[config.mk]
export PLATFORM = asap7
export DESIGN_NAME = exhaust_sweep
export DESIGN_NICKNAME = d
export VERILOG_FILES = /design/src/rtl/sweep_pkg.sv /design/src/rtl/misr16.sv /design/src/rtl/exhaust_sweep.sv
export SDC_FILE = /design/constraint.sdc
export NUM_CORES = 1
export LEC_CHECK = 0
export BUFFER_PORTS_ARGS = -buffer_cell BUFx2_ASAP7_75t_R
export CORE_MARGIN = 0.5
export CORE_UTILIZATION = 39
export CORNER = BC
export DETAILED_ROUTE_END_ITERATION = 16
export SETUP_SLACK_MARGIN = 15.0
export SYNTH_ARGS = -nofsm -noshare
export SYNTH_HDL_FRONTEND = slang
export SYNTH_SLANG_ARGS = --single-unit
[constraint.sdc]
# times in ps, capacitances in fF
create_clock -name clk -period 310 [get_ports clk]
set_input_delay 62 -clock clk [delete_from_list [all_inputs] [get_ports clk]]
set_output_delay 62 -clock clk [all_outputs]
set_load 2 [all_outputs]
[src/rtl/sweep_pkg.sv]
// Shared definitions for the exhaustive 6-input sweep engine:
// FSM states, pattern space size and the CRC-CCITT MISR step.
package sweep_pkg;

  localparam logic [15:0] MISR_POLY    = 16'h1021;
  localparam int          PATTERN_BITS = 6;
  localparam int          NUM_PATTERNS = 64;

  typedef enum logic [1:0] {
    IDLE   = 2'd0,
    HOLD   = 2'd1,
    SAMPLE = 2'd2,
    DONE   = 2'd3
  } sweep_state_t;

  // One serial CRC-CCITT step: shift left, fold the feedback bit back in.
  function automatic logic [15:0] misr_step(input logic [15:0] sig, input logic din);
    logic fb;
    fb = sig[15] ^ din;
    return {sig[14:0], 1'b0} ^ (fb ? MISR_POLY : 16'h0000);
  endfunction

endpackage

[src/rtl/misr16.sv]
// 16-bit serial MISR: seed load takes priority over a shift step.
module misr16
  import sweep_pkg::*;
(
  input  logic        clk,
  input  logic        rst_n,
  input  logic        load,
  input  logic [15:0] seed,
  input  logic        shift,
  input  logic        din,
  output logic [15:0] sig
);

  always_ff @(posedge clk or negedge rst_n) begin
    if (!rst_n) begin
      sig <= 16'h0000;
    end else if (load) begin
      sig <= seed;
    end else if (shift) begin
      sig <= misr_step(sig, din);
    end
  end

endmodule

[src/rtl/exhaust_sweep.sv]
// Exhaustive sweep of a 6-input combinational network: every pattern is held,
// the response sampled once, and compacted into a MISR plus a ones count.
module exhaust_sweep
  import sweep_pkg::*;
#(
  parameter int          SETTLE_CYCLES = 1,
  parameter logic [15:0] SIG_SEED      = 16'hFFFF
) (
  input  logic        clk,
  input  logic        rst_n,
  input  logic        start,
  input  logic        abort,
  input  logic        f_in,
  output logic        a,
  output logic        b,
  output logic        c,
  output logic        d,
  output logic        e,
  output logic        g,
  output logic        busy,
  output logic        done,
  output logic [15:0] signature,
  output logic [6:0]  ones_count
);

  localparam logic [3:0]              HOLD_LAST = 4'(SETTLE_CYCLES - 1);
  localparam logic [PATTERN_BITS-1:0] LAST_P    = PATTERN_BITS'(NUM_PATTERNS - 1);

  sweep_state_t            r_state;
  sweep_state_t            w_next;
  logic [3:0]              r_hold;
  logic [PATTERN_BITS-1:0] r_p;
  logic [6:0]              r_ones;
  logic                    w_accept;
  logic                    w_shift;

  // Start is honoured only from IDLE or the DONE cycle, and abort always wins.
  assign w_accept = start && !abort && ((r_state == IDLE) || (r_state == DONE));
  assign w_shift  = (r_state == SAMPLE) && !abort;

  always_ff @(posedge clk or negedge rst_n) begin
    if (!rst_n) begin
      r_state <= IDLE;
    end else begin
      r_state <= w_next;
    end
  end

  always_comb begin
    w_next = r_state;
    case (r_state)
      IDLE:    w_next = w_accept ? HOLD : IDLE;
      HOLD: begin
        if (abort)                   w_next = IDLE;
        else if (r_hold == HOLD_LAST) w_next = SAMPLE;
      end
      SAMPLE: begin
        if (abort)              w_next = IDLE;
        else if (r_p == LAST_P) w_next = DONE;
        else                    w_next = HOLD;
      end
      DONE:    w_next = w_accept ? HOLD : IDLE;
      default: w_next = IDLE;
    endcase
  end

  always_comb begin
    busy = (r_state == HOLD) || (r_state == SAMPLE);
    done = (r_state == DONE);
    {a, b, c, d, e, g} = busy ? r_p : '0;
  end

  always_ff @(posedge clk or negedge rst_n) begin
    if (!rst_n) begin
      r_hold <= 4'd0;
      r_p    <= '0;
      r_ones <= 7'd0;
    end else begin
      r_hold <= ((r_state == HOLD) && (w_next == HOLD)) ? r_hold + 4'd1 : 4'd0;
      if (w_accept) begin
        r_p    <= '0;
        r_ones <= 7'd0;
      end else if (w_shift) begin
        r_ones <= r_ones + {6'd0, f_in};
        if (r_p != LAST_P) begin
          r_p <= r_p + 1'b1;
        end
      end
    end
  end

  misr16 u_misr (
    .clk   (clk),
    .rst_n (rst_n),
    .load  (w_accept),
    .seed  (SIG_SEED),
    .shift (w_shift),
    .din   (f_in),
    .sig   (signature)
  );

  assign ones_count = r_ones;

endmodule

==> metrics.md, run 1 <==
| Metric | Value |
|---|---|
| Final net count | `275` |
| Post-synthesis sequential area ratio | `47.37%` |
| Core area | `70.51 um2` |
| CTS Buf Count | `5` |
| Area leader, netlist | `DFFASRHQNx1` |
| Post-DRT Antenna Nets | `0` |
| Leakage | `17.51 nW` |
| Via density | `5.931` |
| Post-Syn Area | `about 28 um2` |
| Final min period | `255.3 ps` |
| Yosys warning total | `1` |
| Antenna cells | `0` |
| Seq cells post-synth | `35` |
| Root Buffer | `BUFx2` |
| Row count | `31` |
| Number of fill cells | `402` |
| Worst EP required | `248 ps` |
| Cell breakdown of the critical path | `XNOR2x1, INVx4, AND2x2, BUFx2` |
| DPL Wire Length | `364.9 um` |
| Top cell type's share of synthesized area | `a little under half` |
| Max clock buf depth | `2` |
| Worst setup path endpoint | `g` |
| Worst reg2reg path startpoint | `r_state[1]$_DFF_PN0_` |
| Main synth FF type | `DFFASRHQNx1` |
| Final setup fails | `0` |
| Die area | `89.76 um2` |
| Die H | `roughly 9.5 um` |
| Clock latency on the worst-skew pair | `between 30 and 40 ps` |
| RSZ-0062 raised after global routing | `false` |
| Clock transition at the registers of the reported paths | `24 ps` |
| Final hold violations | `0` |
| Width of the die | `9.474 um` |
| Headroom to the max-slew limit | `around 65%` |
| Count of input and output buffers | `35` |
| Top-level I/O count | `36` |
| Largest cells by area after synthesis | `DFFASRHQNx1 (47%), NAND2x1 (8.4%), AO21x1 (6.9%)` |
| Max VDD drop | `2.297 mV` |
| DR vias | `1975` |
| Post-CTS resize count | `0` |
| R2r setup slk | `82 ps` |
| Min-delay worst type | `primary input to register` |
| Initial drt markers | `30` |
| Hold path start | `abort` |
| Avg Cell Area, Syn | `0.1380 um2` |
| Max-slew violations | `0` |
| Worst r2r path cells | `4` |
| Largest net degree at the start of global routing | `36` |
| PwrDens | `about 8700 nW/um2` |
| Most frequent cell after synthesis | `DFFASRHQNx1` |
| Layout overhead on the synthesized area | `20.77%` |
| Number of post-CTS setup repair buffers | `0` |
| Reg2reg end | `u_misr.sig[5]$_DFFE_PN0P_` |
| Max-cap viol count | `0` |
| Starting Density | `39.72%` |
| Ratio of cells with drive above 1 in the final layout | `24.72%` |
| Vias in the first global route | `1837` |
| DRC | `0` |
| Gr ovfl total | `0` |
| Slew @ Worst Pin | `113.5 ps` |
| Syn Inst Count | `203` |
| Detailed Routing Iterations Pass 1 | `2` |
| Status | `completed` |
| DR WL/cell | `1.526 um` |
| Worst Path Arrival | `193 ps` |
| GRT Util Overall | `7.340%` |
| Slowest CP cell | `DFFASRHQNx1` |
| Critical Path End Type | `output pin` |
| FFs w/ async S/R, synth | `100.0%` |
| Worst Setup Start Kind | `register` |
| Worst setup path startpoint | `r_state[1]$_DFF_PN0_` |
| Crit path kind | `register to output pin` |
| Fin Clk Skew | `between 3 and 4 ps` |
| Util after Layout | `47.97%` |
| Final Cycle Share | `~80%` |
| Sinks on Clock Net | `35` |
| Synth cell count leaders | `DFFASRHQNx1 (35), INVx1 (32), NAND2x1 (27), AO21x1 (22), OR3x1 (10)` |
| Hold-fix buffers, CTS | `0` |
| Worst path max stage delay | `70 ps` |
| Fmax | `between 3000 and 4000 MHz` |
| GP Congestion | `0.5216` |
| Fin Setup TNS | `0 ps` |
| CP Max Fanout | `10` |
| Final WL | `between 500 and 600 um` |
| First-pass GRT wire length | `between 800 and 900 um` |
| H-tree depth | `2` |
| Count of cell types in the netlist | `31` |
| CTS tree | `built` |
metal layers:
metal / vias to the layer above / wire length (um) / share of wire, % / track usage [%]
M4: 22 / 36 / 7.1 / 2.505
M2: 1105 / 206 / 41 / 16.73
M1: 758 / - / - / -
M5: 0 / 11 / 2.2 / 2.315
M3: 90 / 254 / 50 / 14.42
M7: - / 0 / 0 / 0
M6: 0 / 0 / 0 / 0
cells in the final DEF, fill, tap and decap left out, drive strengths merged, types with 2 or more instances in the layout:
| cell type | count |
|---|---|
| DFFASRHQN | 35 |
| OR4 | 6 |
| OR3 | 11 |
| AND4 | 4 |
| AND5 | 3 |
| BUF | 45 |
| OA211 | 2 |
| OR2 | 2 |
| AO21 | 24 |
| AOI21 | 3 |
| INV | 34 |
| XNOR2 | 6 |
| OAI22 | 2 |
| OR5 | 2 |
| TIEHI | 35 |
| AND2 | 6 |
| NOR2 | 9 |
| AND3 | 9 |
| NAND2 | 27 |
| OAI21 | 2 |
metrics by stage:
step	total power, mW	hold WS, ps	std cells	cell area (um2)	setup WS [ps]
floorplan	0.1762	43.76	237	29.50	125.9
global placement	0.1880	46.97	325	33.04	85.79
detailed placement	0.1881	46.56	325	33.04	84.71
CTS	0.2974	36.06	333	33.83	55.70
global route	0.3053	36.16	333	33.83	49.09
finish	0.2953	36.43	333	33.83	54.69
cell type report:
type | instances | area (um2) | area share, %
Tap cell | 62 | 1.808 | 5.345
Inverter | 34 | 1.545 | 4.569
Timing Repair Buffer | 37 | 2.726 | 8.060
Sequential cell | 35 | 13.27 | 39.22
Multi-Input combinational cell | 122 | 12.16 | 35.95
Tie cell | 35 | 1.531 | 4.526
Clock buffer | 8 | 0.7873 | 2.328
critical path, delay by kind of cell (launching register included):
family        cells  cell delay, ps
buf+inv           2              26
simple gates      1              17
flops             1              70
xor+xnor          1              41
cell families after synthesis:
kind of cell / Yosys count / share of synthesized area, %
DFF: 35 / 47.37
adders and majority gates: 1 / 0.4685
xor gates and xnor gates: 6 / 3.488
AOI/OAI and AO/OA: 35 / 13.12
and+or+nand+nor: 80 / 26.34
buffers and inverters: 45 / 9.058
other: 1 / 0.1562
worst min-delay path by stage:
stage | to | slack (ps) | depth (start not counted)
floorplan | r_p[0]$_DFFE_PN0P_ | 44 | 1
global placement | r_p[0]$_DFFE_PN0P_ | 47 | 1
detailed placement | r_p[0]$_DFFE_PN0P_ | 47 | 1
CTS | r_state[0]$_DFF_PN0_ | 36 | 2
global route | r_state[0]$_DFF_PN0_ | 36 | 2
finish | r_state[0]$_DFF_PN0_ | 36 | 2
flip-flops by register name, indices dropped and copies added, names as in the netlist:
signal,cells
ones_count,7
r_hold,4
r_p,6
r_state,2
u_misr.sig,16
where the power goes:
part	internal (mW)	leakage [nW]	switching, mW
Clock	0.0547	0.565	0.0566
Combinational	0.0176	13.0	0.0300
Sequential	0.128	3.99	0.00825
Total	0.200	17.5	0.0948
No activity file was read; power rests on OpenSTA's default activity.
==> run 2: changes to the inputs <==
==> constraint.sdc (replaced) <==
# times in ps, capacitances in fF
create_clock -name clk -period 244 [get_ports clk]
set_input_delay 48.8 -clock clk [delete_from_list [all_inputs] [get_ports clk]]
set_output_delay 48.8 -clock clk [all_outputs]
set_load 2 [all_outputs]
==> run 2 against run 1 <==
Net effect:
- first-iteration DRC count down 40%
- critical path depth up 1
- power up 28%
- clock skew down 0.13 ps
- sequential power up 26%
- cell area up 1.6%
- worst hold slack worse by 13 ps
- largest power group unchanged
==> metrics.md, run 2 (synthesized netlist as in run 1, its figures left out) <==
| Metric | Value |
|---|---|
| Fin Clk Skew | `2.881 ps` |
| PwrDens | `11020 nW/um2` |
| M3 WL post-DR | `257 um` |
| Max reg flops | `16` |
| M4 wire length | `39 um` |
| Root Buffer | `BUFx2` |
| Leakage | `18.15 nW` |
| Commonest cells after routing, fill and taps aside | `BUFx2 (41), DFFASRHQNx1 (35), TIEHIx1 (35)` |
| Headroom to the max-slew limit | `63.95%` |
| Cell breakdown of the critical path | `XNOR2x1, BUFx3, INVx4, AND2x2, BUFx2` |
| Starting Density | `39.72%` |
| Worst EP required | `195 ps` |
| Max clock buf depth | `2` |
| Placed insts | `329` |
| Final hold violations | `0` |
| Final min period | `about 220 ps` |
| Fin Setup TNS | `0 ps` |
| Number of post-CTS setup repair buffers | `2` |
| Core area | `70.51 um2` |
| Initial drt markers | `18` |
| Max-cap viol count | `0` |
| GP Congestion | `roughly 0.54` |
| Row count | `31` |
| Vias in the first global route | `1823` |
| Tot Pwr | `0.3785 mW` |
| Post-CTS resize count | `0` |
| Number of fill cells | `around 420` |
| Via density | `5.879` |
| Clock latency on the worst-skew pair | `roughly 38 ps` |
| Ratio of cells with drive above 1 in the final layout | `26.35%` |
| Commonest non-fill, non-tap cell in the layout | `BUFx2` |
| DR vias | `1993` |
| Post-DRT Antenna Nets | `0` |
| H-tree depth | `2` |
| Post-route M2 wirelength | `206 um` |
| Top-level I/O count | `36` |
| Largest delay share family, worst path | `flip-flops` |
| Worst path max stage delay | `51 ps` |
| Status | `completed` |
| CTS Buf Count | `5` |
| Die H | `9.474 um` |
| Count of input and output buffers | `35` |
| Final net count | `281` |
| Antenna cells | `0` |
| Sinks on Clock Net | `35` |
| Final WL | `512 um` |
| RSZ-0062 raised after global routing | `false` |
| Non-filler cells, final | `339` |
| Max VDD drop | `3.504 mV` |
| Min-delay worst type | `primary input to register` |
| Slowest CP cell | `DFFASRHQNx1` |
| Worst Path Arrival | `168 ps` |
| Worst Setup Start Kind | `register` |
| Slew @ Worst Pin | `115.4 ps` |
| GRT Util Overall | `7.354%` |
| Clock transition at the registers of the reported paths | `24 ps` |
| Fin area | `34.35 um2` |
| DRC | `0` |
| First-pass GRT wire length | `828 um` |
| Fmax | `4605 MHz` |
| Largest net degree at the start of global routing | `36` |
| Final Cycle Share | `89.00%` |
| Detailed Routing Iterations Pass 1 | `4` |
| Layout overhead on the synthesized area | `22.65%` |
| Reg with most FFs | `u_misr.sig` |
| Die area | `89.76 um2` |
| CP bufs+invs | `3` |
| Final setup fails | `0` |
| CP Max Fanout | `5` |
| Placed Area | `33.39 um2` |
| Critical Path End Type | `output pin` |
| Crit path kind | `register to output pin` |
| CTS tree | `built` |
| Max-slew violations | `0` |
| Min Hold Slack | `between 20 and 25 ps` |
| Width of the die | `9.474 um` |
| DR WL/cell | `1.510 um` |
| DPL Wire Length | `between 300 and 400 um` |
| Gr ovfl total | `0` |
| Hold-fix buffers, CTS | `0` |
-- run 2: cell types whose count changed in the layout (fill, tap and decap cells not counted) --
cell / change
BUFx3: +6
-- run 2: report_power, final --
group,leakage [nW],internal [mW],total [mW],switching [mW]
combinational,13.6,0.0250,0.0656,0.0405
sequential,3.99,0.163,0.172,0.00877
clock,0.565,0.0695,0.141,0.0719
-- run 2: final cells by class --
cell class	instances	area [um2]	area share, %
timing repair buffer	43	3.251	9.465
inverter	34	1.545	4.499
multi-input combinational	122	12.16	35.40
sequential	35	13.27	38.62
tap	62	1.808	5.263
clock buffer	8	0.7873	2.292
tie	35	1.531	4.457
-- run 2: per-layer routing --
layer	vias to the layer above	part of all wire, %	global-route usage (%)
M7	-	0	0
M2	1110	40	17.36
M3	93	50	14.60
M6	0	0	0
M4	20	7.6	2.505
M5	0	1.8	1.495
M1	770	-	-
-- run 2: path summary, 6_finish.rpt --
check                      depth (start not counted)                    endpoint  slack [ps]            startpoint
max                                                5                           g          27  r_state[0]$_DFF_PN0_
min                                                2        r_state[0]$_DFF_PN0_          24                 abort
max reg2reg                                        5   u_misr.sig[5]$_DFFE_PN0P_          55  r_state[1]$_DFF_PN0_
min reg2reg                                        1          r_p[0]$_DFFE_PN0P_          47    r_p[0]$_DFFE_PN0P_
max in group asynchronous                          1  u_misr.sig[15]$_DFFE_PN0P_         192                 rst_n
min in group asynchronous                          1         r_hold[3]$_DFF_PN0_          25                 rst_n
-- run 2: stage by stage --
| stage | utilization (%) | worst slack (ps) |
|---|---|---|
| finish | 48.72 | 26.85 |
| global route | 48.72 | 19.85 |
| CTS | 48.72 | 25.65 |
| detailed placement | 47.35 | 35.90 |
| global placement | 47.35 | 36.82 |
| floorplan | - | 73.11 |
==> run 3: changes to the inputs <==
--- a/config.mk
+++ b/config.mk
@@ -10,6 +10,7 @@
 export CORE_UTILIZATION = 39
 export CORNER = BC
 export DETAILED_ROUTE_END_ITERATION = 16
+export PLACE_DENSITY = 0.59
 export SETUP_SLACK_MARGIN = 15.0
 export SYNTH_ARGS = -nofsm -noshare
 export SYNTH_HDL_FRONTEND = slang
==> run 3 against run 2 <==
Net effect:
- sequential share of layout area grew 0.20 points
- sequential power about the same
- combinational power is 2% lower
- cell count down 0.59%
- register-to-register slack lost 8 ps
- die area unchanged
- fmax is 1.7% higher
- largest cell class unchanged
- highest routed layer unchanged
==> metrics.md, run 3 (synthesized netlist as in run 1, its figures left out) <==
| Metric | Value |
|---|---|
| Hold-fix buffers, CTS | `0` |
| DR WL/cell | `1.555 um` |
| Worst Path Arrival | `165 ps` |
| CTS tree | `built` |
| Clock transition at the registers of the reported paths | `25 ps` |
| Die H | `9.474 um` |
| Clock latency on the worst-skew pair | `38 ps` |
| Initial drt markers | `34` |
| Worst r2r path cells | `6` |
| Final net count | `279` |
| RSZ-0062 raised after global routing | `false` |
| Max-cap viol count | `0` |
| Max-slew violations | `0` |
| Status | `completed` |
| Width of the die | `9.474 um` |
| Fin area | `34.18 um2` |
| Commonest cells after routing, fill and taps aside | `BUFx2 (41), DFFASRHQNx1 (35), TIEHIx1 (35)` |
| Fin Clk Skew | `3.333 ps` |
| DR vias | `just over 2000` |
| Placed Area | `between 30 and 40 um2` |
| Largest net degree at the start of global routing | `36` |
| Min-delay worst type | `primary input to async pin` |
| Starting Density | `39.72%` |
| Max clock buf depth | `2` |
| Tot Pwr | `0.3802 mW` |
| Gr ovfl total | `0` |
| Worst reg2reg path startpoint | `r_state[0]$_DFF_PN0_` |
| Root Buffer | `BUFx2` |
| Final setup fails | `0` |
| Post-CTS resize count | `0` |
| Vias in the first global route | `1873` |
| Top-level I/O count | `36` |
| Commonest non-fill, non-tap cell in the layout | `BUFx2` |
| Reg with most FFs | `u_misr.sig` |
| Crit path kind | `register to output pin` |
| Antenna cells | `0` |
| CTS Buf Count | `5` |
| Slew @ Worst Pin | `123.2 ps` |
| Final WL | `between 500 and 600 um` |
| Non-filler cells, final | `337` |
| CP Max Fanout | `5` |
| Count of input and output buffers | `35` |
| GP Congestion | `about 0.53` |
| Fmax | `4683 MHz` |
| Final min period | `about 210 ps` |
| Max reg flops | `16` |
| Worst setup path startpoint | `r_state[0]$_DFF_PN0_` |
| DPL Wire Length | `372 um` |
| Post-DRT Antenna Nets | `0` |
| Number of post-CTS setup repair buffers | `2` |
| Max VDD drop | `2.427 mV` |
| Final Cycle Share | `between 80% and 90%` |
| Sinks on Clock Net | `35` |
| Fin Setup TNS | `0 ps` |
| H-tree depth | `2` |
| Worst EP required | `195 ps` |
| Detailed Routing Iterations Pass 1 | `4` |
| GRT Util Overall | `7.812%` |
| Via density | `5.979` |
| PwrDens | `11120 nW/um2` |
| Headroom to the max-slew limit | `61.51%` |
| First-pass GRT wire length | `between 800 and 900 um` |
| Core area | `70.51 um2` |
| Layout overhead on the synthesized area | `22.02%` |
| DRC | `0` |
| Critical Path End Type | `output pin` |
| Worst Setup Start Kind | `register` |
| Ratio of cells with drive above 1 in the final layout | `25.82%` |
| Leakage | `17.91 nW` |
| Die area | `89.76 um2` |
| Placed insts | `roughly 330` |
| Final hold violations | `0` |
| Row count | `31` |
run 3: layer usage:
metal  GRT usage [%]  wire (um)  vias to the layer above
M7                 0          0                        -
M2             19.11        216                     1126
M3             14.67        261                      101
M4             2.273         34                       22
M1                 -          -                      766
M5             2.364         12                        0
M6                 0          0                        0
run 3: worst paths after layout:
kind | end | slack, ps
setup / recovery | g | 30
setup reg to reg | u_misr.sig[0]$_DFFE_PN0P_ | 47
hold reg to reg | r_p[0]$_DFFE_PN0P_ | 46
min in group clk | r_state[0]$_DFF_PN0_ | 26
max in group asynchronous | u_misr.sig[8]$_DFFE_PN0P_ | 191
hold / removal | r_hold[2]$_DFF_PN0_ | 22
run 3: final cells by class:
class	count	area [um2]
fillers	404	36.33
flip-flops and latches	35	13.27
multi-input cells	122	12.16
repair buffers	41	3.076
well taps	62	1.808
inverters	34	1.545
tie cells	35	1.531
clock buffers	8	0.7873
run 3: through the flow:
stage               hold slack [ps]  utilization, %  setup WS (ps)
floorplan                     31.90               -          73.11
global placement              46.54           47.11          41.67
detailed placement            46.60           47.11          37.79
CTS                           23.26           48.47          29.78
global route                  22.91           48.47          23.76
finish                        21.73           48.47          30.46
run 3: critical path: stages (launching register included):
cell and delay, ps:
DFFASRHQNx1 51, XNOR2x1 32, INVx4 12, AND2x2 16, BUFx2 14
run 3: power breakdown:
part	switching (mW)	internal [mW]	total, mW
sequential	0.00873	0.163	0.172
combinational	0.0407	0.0239	0.0646
clock	0.0745	0.0696	0.144
